## src/rtl/mem_if_if.sv

```systemverilog
// Memory-side port of the LC-3 memory sequencer: enable/write/address/data out,
// read data and ready back. The sequencer is the master, the memory the slave.
interface mem_if_if #(
  parameter int W  = 16,
  parameter int AW = 16
) ();
  logic          mem_en_o;
  logic          mem_we_o;
  logic [AW-1:0] mem_addr_o;
  logic [W-1:0]  mem_wdata_o;
  logic [W-1:0]  mem_rdata_i;
  logic          mem_ready_i;

  modport master (
    output mem_en_o, mem_we_o, mem_addr_o, mem_wdata_o,
    input  mem_rdata_i, mem_ready_i
  );

  modport slave (
    input  mem_en_o, mem_we_o, mem_addr_o, mem_wdata_o,
    output mem_rdata_i, mem_ready_i
  );
endinterface

```

## src/rtl/mem_if.sv

```systemverilog
// LC-3 memory access sequencer: IDLE -> ACCESS -> DONE, feeds the MDR load strobe/data.
// Optional wait-state timeout compiled in with `define MEM_IF_TIMEOUT_EN.
module mem_if #(
  parameter int W       = 16,
  parameter int AW      = 16,
  parameter int TIMEOUT = 15
) (
  input  logic          clk,
  input  logic          rst_n,
  input  logic          req_i,
  input  logic          we_i,
  input  logic [AW-1:0] addr_i,
  input  logic [W-1:0]  wdata_i,
  output logic          busy_o,
  output logic          done_o,
  output logic          ld_en_o,
  output logic [W-1:0]  rdata_o,
  output logic          err_o,
  mem_if_if.master      mem
);

  typedef enum logic [1:0] {IDLE, ACCESS, DONE} state_t;

  state_t        state_q, state_d;
  logic          we_q, we_d;
  logic [AW-1:0] addr_q, addr_d;
  logic [W-1:0]  wdata_q, wdata_d;
  logic [W-1:0]  rdata_q, rdata_d;

`ifdef MEM_IF_TIMEOUT_EN
  localparam int CW = $clog2(TIMEOUT + 1);
  logic [CW-1:0] cnt_q, cnt_d;
  logic          to_q, to_d;
`endif

  always_comb begin
    state_d = state_q;
    we_d    = we_q;
    addr_d  = addr_q;
    wdata_d = wdata_q;
    rdata_d = rdata_q;
`ifdef MEM_IF_TIMEOUT_EN
    cnt_d   = cnt_q;
    to_d    = to_q;
`endif
    case (state_q)
      IDLE: begin
        if (req_i) begin
          we_d    = we_i;
          addr_d  = addr_i;
          wdata_d = wdata_i;
`ifdef MEM_IF_TIMEOUT_EN
          cnt_d   = '0;
          to_d    = 1'b0;
`endif
          state_d = ACCESS;
        end
      end
      ACCESS: begin
        // ready has priority over an expiring timeout in the same cycle
        if (mem.mem_ready_i) begin
          if (!we_q) rdata_d = mem.mem_rdata_i;
          state_d = DONE;
        end
`ifdef MEM_IF_TIMEOUT_EN
        else if (cnt_q == CW'(TIMEOUT)) begin
          to_d    = 1'b1;
          state_d = DONE;
        end else begin
          cnt_d = cnt_q + 1'b1;
        end
`endif
      end
      DONE:    state_d = IDLE;
      default: state_d = IDLE;
    endcase
  end

  always_ff @(posedge clk) begin
    if (!rst_n) begin
      state_q <= IDLE;
      we_q    <= 1'b0;
      addr_q  <= '0;
      wdata_q <= '0;
      rdata_q <= '0;
`ifdef MEM_IF_TIMEOUT_EN
      cnt_q   <= '0;
      to_q    <= 1'b0;
`endif
    end else begin
      state_q <= state_d;
      we_q    <= we_d;
      addr_q  <= addr_d;
      wdata_q <= wdata_d;
      rdata_q <= rdata_d;
`ifdef MEM_IF_TIMEOUT_EN
      cnt_q   <= cnt_d;
      to_q    <= to_d;
`endif
    end
  end

  // All outputs decode registered state only; bus is forced to 0 outside ACCESS.
  assign busy_o          = (state_q != IDLE);
  assign done_o          = (state_q == DONE);
  assign rdata_o         = rdata_q;
  assign mem.mem_en_o    = (state_q == ACCESS);
  assign mem.mem_we_o    = (state_q == ACCESS) && we_q;
  assign mem.mem_addr_o  = (state_q == ACCESS) ? addr_q  : '0;
  assign mem.mem_wdata_o = (state_q == ACCESS) ? wdata_q : '0;

`ifdef MEM_IF_TIMEOUT_EN
  assign ld_en_o = (state_q == DONE) && !we_q && !to_q;
  assign err_o   = (state_q == DONE) && to_q;
`else
  assign ld_en_o = (state_q == DONE) && !we_q;
  assign err_o   = 1'b0;
`endif

endmodule

```

## src/flat_wrapper.sv

```systemverilog
// flat-port wrapper written by rule: the top's interface ports become plain ports
module mem_if_flat 
#(
  parameter int W       = 16,
  parameter int AW      = 16,
  parameter int TIMEOUT = 15
)
  (clk, rst_n, req_i, we_i, addr_i, wdata_i, busy_o, done_o, ld_en_o, rdata_o, err_o, mem_mem_en_o, mem_mem_we_o, mem_mem_addr_o, mem_mem_wdata_o, mem_mem_rdata_i, mem_mem_ready_i);
  mem_if_if #(.W(W), .AW(AW)) mem_i ();
  input  logic clk;
  input  logic rst_n;
  input  logic req_i;
  input  logic we_i;
  input  logic [AW-1:0] addr_i;
  input  logic [W-1:0] wdata_i;
  output logic busy_o;
  output logic done_o;
  output logic ld_en_o;
  output logic [W-1:0] rdata_o;
  output logic err_o;
  output wire logic [$bits(mem_i.mem_en_o)-1:0] mem_mem_en_o;
  output wire logic [$bits(mem_i.mem_we_o)-1:0] mem_mem_we_o;
  output wire logic [$bits(mem_i.mem_addr_o)-1:0] mem_mem_addr_o;
  output wire logic [$bits(mem_i.mem_wdata_o)-1:0] mem_mem_wdata_o;
  input wire logic [$bits(mem_i.mem_rdata_i)-1:0] mem_mem_rdata_i;
  input wire logic [$bits(mem_i.mem_ready_i)-1:0] mem_mem_ready_i;
  assign mem_mem_en_o = mem_i.mem_en_o;
  assign mem_mem_we_o = mem_i.mem_we_o;
  assign mem_mem_addr_o = mem_i.mem_addr_o;
  assign mem_mem_wdata_o = mem_i.mem_wdata_o;
  assign mem_i.mem_rdata_i = mem_mem_rdata_i;
  assign mem_i.mem_ready_i = mem_mem_ready_i;
  mem_if #(.W(W), .AW(AW), .TIMEOUT(TIMEOUT)) u_core (.clk(clk), .rst_n(rst_n), .req_i(req_i), .we_i(we_i), .addr_i(addr_i), .wdata_i(wdata_i), .busy_o(busy_o), .done_o(done_o), .ld_en_o(ld_en_o), .rdata_o(rdata_o), .err_o(err_o), .mem(mem_i));
endmodule
```

## config.mk

```make
export PLATFORM = asap7
export DESIGN_NAME = mem_if_flat
export DESIGN_NICKNAME = d
export VERILOG_FILES = /design/src/rtl/mem_if_if.sv /design/src/rtl/mem_if.sv /design/src/flat_wrapper.sv
export SDC_FILE = /design/constraint.sdc
export NUM_CORES = 1
export LEC_CHECK = 0
export BUFFER_PORTS_ARGS = -buffer_cell BUFx2_ASAP7_75t_R
export CORE_ASPECT_RATIO = 1.2
export CORE_MARGIN = 1
export CORE_UTILIZATION = 49
export CORNER = BC
export CTS_CLUSTER_DIAMETER = 40
export DETAILED_ROUTE_END_ITERATION = 16
export GPL_TIMING_DRIVEN = 0
export PLACE_DENSITY = 0.85
export REMOVE_ABC_BUFFERS = 1
export SLEW_MARGIN = 20
export SYNTH_ARGS = -nofsm -noshare
export SYNTH_HDL_FRONTEND = slang
export SYNTH_SLANG_ARGS = --single-unit
export TNS_END_PERCENT = 30
```

## constraint.sdc

```tcl
# times in ps, capacitances in fF
create_clock -name clk -period 170 [get_ports clk]
set_clock_uncertainty 5 [all_clocks]
set_input_delay 17 -clock clk [delete_from_list [all_inputs] [get_ports clk]]
set_output_delay 17 -clock clk [all_outputs]
set_load 10 [all_outputs]
```

==> results.txt, run 1 <==
107 I/O pins were placed. The average detailed-routed wire length per instance came out at 1.875 um. STA classifies the critical path startpoint as a flip-flop. The share of the clock period used by the worst path is 114.6%. The slowest stage of the critical path is the DFFHQNx2_ASAP7_75t_R cell. Across every metal layer, demand over resource in global routing totals 9.644%. The most numerous cell type found on the critical path is BUFx6f_ASAP7_75t_R. The clock period minus final worst setup slack is 194.9 ps. A synthesized cell averages 0.1412 um2.

The main flop type after synthesis is DFFHQNx1_ASAP7_75t_R. The run finished, with violations left. The measured slew at the worst slew-check pin is 123.2 ps. The overall die area is 105.5 um2. Once detail routing completed, the nets flagged for antenna violations numbered 0. The required time at the endpoint of the critical path came out at 148 ps. The synthesized design spends more area on one cell type than any other, namely DFFHQNx1_ASAP7_75t_R. The worst setup path is captured at a primary output.

The latest clock arrival within the worst-skew pair came out at 40 ps. The final worst setup slack came out at -24.89 ps. The final cell area excluding filler cells is 50.83 um2. The proportion of layout cells with a drive suffix above 1 came out at 62.16%.

The final count of pins violating max slew is 0. The post-synthesis instance area came out at 33.48 um2. Setup repair after global routing could not meet its margin everywhere. Headroom to the max-slew limit came out at 61.49%.

The power density relative to cell area is 20750 nW/um2. TritonCTS built the clock tree. After synthesis, the largest area contributor takes up 44.43% of total cell area.

The pre-antenna-repair detailed-routing pass consisted of 4 iterations. The critical register-to-register path endpoint is u_core.wdata_q[2]$_SDFFE_PN0P_. The cell count after synthesis came out at 237.

The number of synthesized register bits came out at 51. Counting every sink on the clock net gives 51. The number of buffers added by the clock tree synthesis step is 5. The number of cells in the design after placement came out at 386. The sum of overflow across all layers after global routing is 0. The most common cell in the synthesized netlist is DFFHQNx1_ASAP7_75t_R. The count of cells in the finished layout, fillers not included, comes to 473. The worst min-delay path category is primary input to flip-flop. The largest fanout on the critical path came out at 19.

The first global-routing pass estimated 1.316 mm of wire. Once the floorplan was initialized, standard cells occupied 50.06% of the core. The first element of the critical path is u_core.state_q[1]$_SDFFE_PN0P_.

The number of buffers between clock root and the deepest sink is 2. In this run the most critical hold path is launched from addr_i[8]. On the final layout, the worst hold slack is 1.195 ps. The number of global-route vias before repair is 2809. The endpoint of the worst hold path is u_core.addr_q[8]$_SDFFE_PN0P_. The delay contributed by the slowest stage of the critical path came out at 60 ps. Across the run, the number of max-cap violations was 0. The post-route DRC violation count came out at 0. The overall die height came out at 11.05 um. The number of core rows came out at 33. Data arrives at the worst endpoint at 173 ps. Sequential elements use 44.43% of the synthesized area.

Counting instances, the worst hold path has a depth of 3. The tree is rooted in a BUFx2_ASAP7_75t_R. In the synthesized netlist the async set-or-reset flop fraction comes to 0%.

The routed via count divided by cell count is 6.201. The H-tree depth came out at 2. The commonest cells after synthesis are DFFHQNx1_ASAP7_75t_R, OA211x2_ASAP7_75t_R, NAND2x1_ASAP7_75t_R. By area the synthesized netlist is led by DFFHQNx1_ASAP7_75t_R, OA211x2_ASAP7_75t_R, NAND2x1_ASAP7_75t_R. The worst register-to-register path has a depth of 5.

The fill cell total of the finished layout is 314. The chip width came out at 9.545 um. The maximum ir drop on the vdd rail came out at 5955 uV. The setup slack of the most critical reg-to-reg path is -3 ps. The netlist uses 22 different library cells. The estimated wirelength of the detail-placed design is 469.8 um. The total of warnings raised by yosys came out at 1. The worst setup slack before clock tree synthesis came out at -106.2 ps. The wire length reported by the detailed router is 887 um. Detailed routing inserted a total of 2933 vias.

The final setup violation count came out at 47. The global placer's final weighted congestion came out at 0.5565. The core region area is 66.88 um2. The final hold violation count is 0. Compared with the post-synthesis result, the final layout area differs by 51.83%. The initial detailed-routing violation count is 32. In this run the critical register-to-register path is launched from u_core.state_q[1]$_SDFFE_PN0P_. The leakage power came out at 34.63 nW. The checks that failed: setup timing. The antenna diode count came out at 0. The post-layout net count is 461. The critical path in this run is classified as flip-flop to primary output. Input and output buffers added on the ports amount to 105.

Walking the worst path, the cells encountered are BUFx6f, INVx8, AND3x1, BUFx6f. The final total power came out at 1.054 mW. Based on the critical path, the design can be clocked at up to 5.131 GHz. The post-place instance area came out at 40.07 um2.

The largest net degree at the start of global routing came out at 52. The CTS clock-pin slew for the worst setup and hold paths came out at 32 ps.
==> per-stage QoR <==
stage / util [%] / TNS (ps)
floorplan: - / -5308
global placement: 59.91 / -6694
detailed placement: 59.91 / -6699
CTS: 72.60 / -1414
global route: 76.00 / -1107
finish: 76.00 / -822.2
==> cell families (layout without fill, tap and decap cells) <==
| family | count (synthesis) | after routing | synth area share (%) |
|---|---|---|---|
| other | 1 | 1 | 0.1307 |
| AND/OR/NAND/NOR | 92 | 96 | 25.83 |
| buffers and inverters | 43 | 209 | 12.20 |
| flip-flops | 51 | 51 | 44.43 |
| AO/OA/AOI/OAI | 50 | 50 | 17.42 |
==> power by group <==
group / switching (mW) / internal (mW)
Sequential: 0.0287 / 0.497
Combinational: 0.188 / 0.158
Clock: 0.135 / 0.0478
Total: 0.351 / 0.703
==> layout by cell type, fill, tap and decap left out <==
master / netlist / routed
NOR2x2_ASAP7_75t_R: 0 / 2
OR3x1_ASAP7_75t_R: 1 / 1
AOI21x1_ASAP7_75t_R: 1 / 1
NOR2x1_ASAP7_75t_R: 33 / 31
OA211x2_ASAP7_75t_R: 48 / 48
INVx1_ASAP7_75t_R: 18 / 17
OR5x1_ASAP7_75t_R: 1 / 1
TIELOx1_ASAP7_75t_R: 1 / 1
INVx8_ASAP7_75t_R: 1 / 2
DFFHQNx1_ASAP7_75t_R: 51 / 49
OAI21x1_ASAP7_75t_R: 1 / 1
AND3x1_ASAP7_75t_R: 2 / 2
NAND2x2_ASAP7_75t_R: 2 / 3
INVx2_ASAP7_75t_R: 1 / 2
BUFx6f_ASAP7_75t_R: 6 / 46
BUFx4f_ASAP7_75t_R: 0 / 2
NAND3x2_ASAP7_75t_R: 1 / 4
AND4x2_ASAP7_75t_R: 1 / 1
OR4x1_ASAP7_75t_R: 15 / 15
BUFx2_ASAP7_75t_R: 11 / 137
DFFHQNx2_ASAP7_75t_R: 0 / 2
BUFx3_ASAP7_75t_R: 0 / 3
NAND2x1_ASAP7_75t_R: 35 / 35
AND2x2_ASAP7_75t_R: 1 / 1
==> layer usage <==
layer / share of wire (%) / vias up / track usage [%] / routed length [um]
M1: - / 1145 / - / -
M3: 50 / 208 / 19.51 / 442
M6: 0 / 0 / 0 / 0
M4: 11 / 45 / 5.063 / 96
M2: 36 / 1535 / 20.08 / 317
M5: 3.5 / 0 / 2.442 / 31
M7: 0 / - / 0 / 0
==> flip-flops by register name (all words and copies together), names as in the netlist <==
signal and count:
u_core.we_q 1, u_core.state_q 2, u_core.wdata_q 16, u_core.addr_q 16, u_core.rdata_o 16
==> layout make-up <==
class / instances / area (um2) / share of cell area, %
Sequential cell: 51 / 14.90 / 29.32
Timing Repair Buffer: 182 / 16.75 / 32.96
Inverter: 21 / 1.152 / 2.266
Multi-Input combinational cell: 146 / 15.62 / 30.72
Tie cell: 1 / 0.04374 / 0.08606
Clock buffer: 6 / 0.4374 / 0.8606
Tap cell: 66 / 1.925 / 3.787
==> critical path, delay by kind of cell (launching register included) <==
kind                   cells  cell delay, ps
flip-flops                 1              60
buffers and inverters      3              48
AND/OR/NAND/NOR            1              21
==> timing repair <==
action,in CTS,in global routing
setup buffers,10,2
pin swaps,27,15
hold buffers,41,22
gates resized for setup,130,5
gates cloned,5,1
hold endpoints to repair,36,22
endpoints found under the setup margin,88,70
==> worst max path at each step <==
| stage | to | slack (ps) | cells after the start |
|---|---|---|---|
| global route | mem_mem_addr_o[10] | -30 | 4 |
| floorplan | u_core.state_q[1]$_SDFFE_PN0P_ | -86 | 4 |
| detailed placement | u_core.wdata_q[10]$_SDFFE_PN0P_ | -106 | 2 |
| finish | ld_en_o | -25 | 4 |
| global placement | u_core.wdata_q[7]$_SDFFE_PN0P_ | -107 | 2 |
| CTS | mem_mem_addr_o[7] | -25 | 4 |
Note: power is estimated with default switching activity, not from simulation.
==> run 2, diff against run 1 <==
--- a/config.mk
+++ b/config.mk
@@ -13,6 +13,7 @@
 export CTS_CLUSTER_DIAMETER = 40
 export DETAILED_ROUTE_END_ITERATION = 16
 export GPL_TIMING_DRIVEN = 0
+export HOLD_SLACK_MARGIN = 5.0
 export PLACE_DENSITY = 0.85
 export REMOVE_ABC_BUFFERS = 1
 export SLEW_MARGIN = 20
==> results.txt, run 2 (same netlist as run 1, synthesis figures left out) <==
Outcome: finished, violations left (unchanged). Failing checks: setup timing (unchanged). The global-route M2 utilization is 20.42% (was 20.08%). The maximum ir drop on the vdd rail is 5904 uV (was 5955 uV). The wire length reported by the detailed router was 919 um (was 887 um). Ordered cell list for the critical path: BUFx6f, INVx8, AND3x1, BUFx6f (unchanged). The kind of capture point of the worst setup path was a primary output (unchanged). The max-capacitance violation count came out at 0 (unchanged).

The total number of clock tree sinks is 51 (unchanged). The number of search-and-repair iterations in the first detailed-routing pass is 4 (unchanged). The total I/O pin count came out at 107 (unchanged).

The most crowded layer after global routing is M3 (was M2). The clock root buffer is BUFx2_ASAP7_75t_R (unchanged). The master of the slowest instance on the critical path was DFFHQNx2_ASAP7_75t_R (unchanged). The largest net degree at the start of global routing is 52 (unchanged). The share of the clock period used by the worst path is 115.9% (was 114.6%). The maximum clock rate came to 5.074 GHz (was 5.131 GHz).

The sum of overflow across all layers after global routing was 0 (unchanged). The via total after detailed routing is 2997 (was 2933). The power density relative to cell area was 20460 nW/um2 (was 20750 nW/um2). The delay contributed by the slowest stage of the critical path is 60 ps (about the same). The most frequent standard cell in the layout excluding fill and tap cells is BUFx2_ASAP7_75t_R (unchanged). The category of the most critical setup path was flip-flop to primary output (unchanged). The data arrival time of the worst path came out at 175 ps (was 173 ps). The number of cells in the design after placement came to 386 (unchanged). The proportion of layout cells with a drive suffix above 1 is 63.88% (was 62.16%). The average detailed-routed wire length per instance came to 1.899 um (was 1.875 um).

The overall die height is 11.05 um (unchanged). Unrepaired setup endpoints after global routing: true (unchanged). The setup total negative slack is -827.2 ps (was -822.2 ps).

The relative slew slack came out at 63.98% (was 61.49%). The core region area is 66.88 um2 (unchanged). The chip width is 9.545 um (unchanged). The M3 track demand over resource is 22.37% (was 19.51%). The most used cell along the critical path is BUFx6f_ASAP7_75t_R (unchanged). The launching element type of the critical path is a flip-flop (unchanged). The number of buffer cells added on primary ports is 105 (unchanged). The number of buffers between clock root and the deepest sink is 2 (unchanged).

The largest fanout on the critical path came out at 19 (unchanged). The final worst setup slack came out at -27.07 ps (was -24.89 ps). The clock period minus final worst setup slack is 197.1 ps (was 194.9 ps). The number of standard cells in the final layout excluding fillers came to 484 (was 473). The estimated wirelength of the detail-placed design came out at 469.8 um (unchanged). The fraction of M4 tracks used by global routing came to 4.905% (was 5.063%). The final setup violation count is 37 (was 47). The overall track demand over capacity in global routing came out at 10.38% (was 9.644%). The latest clock arrival within the worst-skew pair is 40 ps (about the same). The final count of pins violating max slew is 0 (unchanged).

The overall die area came out at 105.5 um2 (unchanged). The TritonCTS clock tree was done (unchanged). The starting utilization of the core area came to 50.06% (unchanged).

The final hold violation count is 0 (unchanged). The H-tree depth is 2 (unchanged). The measured slew at the worst slew-check pin was 115.3 ps (was 123.2 ps). The number of core rows is 33 (unchanged). The first-pass GRT wire length is 1.408 mm (was 1.316 mm).

The post-route DRC violation count came out at 0 (unchanged). The area added between synthesis and finish was 56.05% (was 51.83%). The residual antenna-violating net count after detailed routing was 0 (unchanged). The antenna diode count was 0 (unchanged). The required time at the endpoint of the critical path is 148 ps (about the same).

The global placer's final weighted congestion was 0.5565 (unchanged). The post-layout net count is 472 (was 461). The kind of cell adding the most delay to the critical path is flip-flops (unchanged). The worst min-delay path category is primary input to flip-flop (unchanged). The number of buffers added by the clock tree synthesis step came out at 5 (unchanged).

The critical path buffer and inverter count is 3 (unchanged). The routed via count divided by cell count is 6.192 (was 6.201). Most used cells in the layout excluding fill and tap cells: BUFx2_ASAP7_75t_R, DFFHQNx1_ASAP7_75t_R, OA211x2_ASAP7_75t_R (unchanged).

The initial detailed-routing violation count is 39 (was 32). The CTS clock-pin slew for the worst setup and hold paths came out at 31 ps (was 32 ps). The leakage power is 35.82 nW (was 34.63 nW). The fill cell total of the finished layout is 320 (was 314). The number of global-route vias before repair is 3021 (was 2809).
[run 2: area by class of cell]
class	count	area, um2	area share (%)
timing repair buffer	192	17.77	34.02
tie	1	0.04374	0.08373
clock buffer	6	0.4374	0.8373
inverter	21	1.152	2.205
sequential	51	14.90	28.52
multi-input combinational	147	16.01	30.64
tap	66	1.925	3.684
[run 2: path summary, 6_finish.rpt]
kind                                         from                         endpoint  slack, ps  cells past startpoint
setup reg to reg   u_core.state_q[1]$_SDFFE_PN0P_   u_core.wdata_q[8]$_SDFFE_PN0P_          2                      4
setup / recovery   u_core.state_q[1]$_SDFFE_PN0P_                          ld_en_o        -27                      4
hold reg to reg   u_core.rdata_o[13]$_SDFFE_PN0P_  u_core.rdata_o[13]$_SDFFE_PN0P_         44                      3
hold / removal                mem_mem_rdata_i[14]  u_core.rdata_o[14]$_SDFFE_PN0P_          6                      3
[run 2: tightest hold or removal path, delay by kind of cell]
kind                   cells  cell delay, ps
AOI/OAI and AO/OA          1              16
and+or+nand+nor            1               9
buffers and inverters      1              10
[run 2: per-stage QoR]
stage                     setup slack (ps)  hold slack (ps)  utilization (%)  power [mW]  cell area [um2]
after detailed placement            -106.2            29.45            59.91      0.8057            40.07
after CTS                           -24.55            5.971            75.65       1.048            50.59
final                               -27.07            6.027            78.11       1.069            52.24
after global placement              -107.0            29.06            59.91      0.8036            40.07
after floorplan                     -85.79            11.46                -      0.7338            30.49
after global routing                -31.76            5.762            78.11       1.091            52.24
[run 2: per-layer routing]
| metal | vias to the layer above | routed length [um] |
|---|---|---|
| M7 | - | 0 |
| M6 | 0 | 0 |
| M5 | 0 | 33 |
| M4 | 45 | 104 |
| M3 | 213 | 463 |
| M2 | 1569 | 317 |
| M1 | 1170 | - |
[run 2: repair_timing]
item / CTS / global route
hold buffers: 69 / 0
setup buffers: 10 / 6
resized for setup: 130 / 10
endpoints found under the hold margin: 36 / 0
endpoints found under the setup margin: 88 / 70
pin swaps: 27 / 6
cloned: 5 / 2
[run 2: power by group]
| part | internal [mW] | switching, mW | total (mW) |
|---|---|---|---|
| Clock | 0.0478 | 0.134 | 0.182 |
| Combinational | 0.167 | 0.193 | 0.360 |
| Sequential | 0.497 | 0.0300 | 0.527 |
| Total | 0.712 | 0.357 | 1.07 |
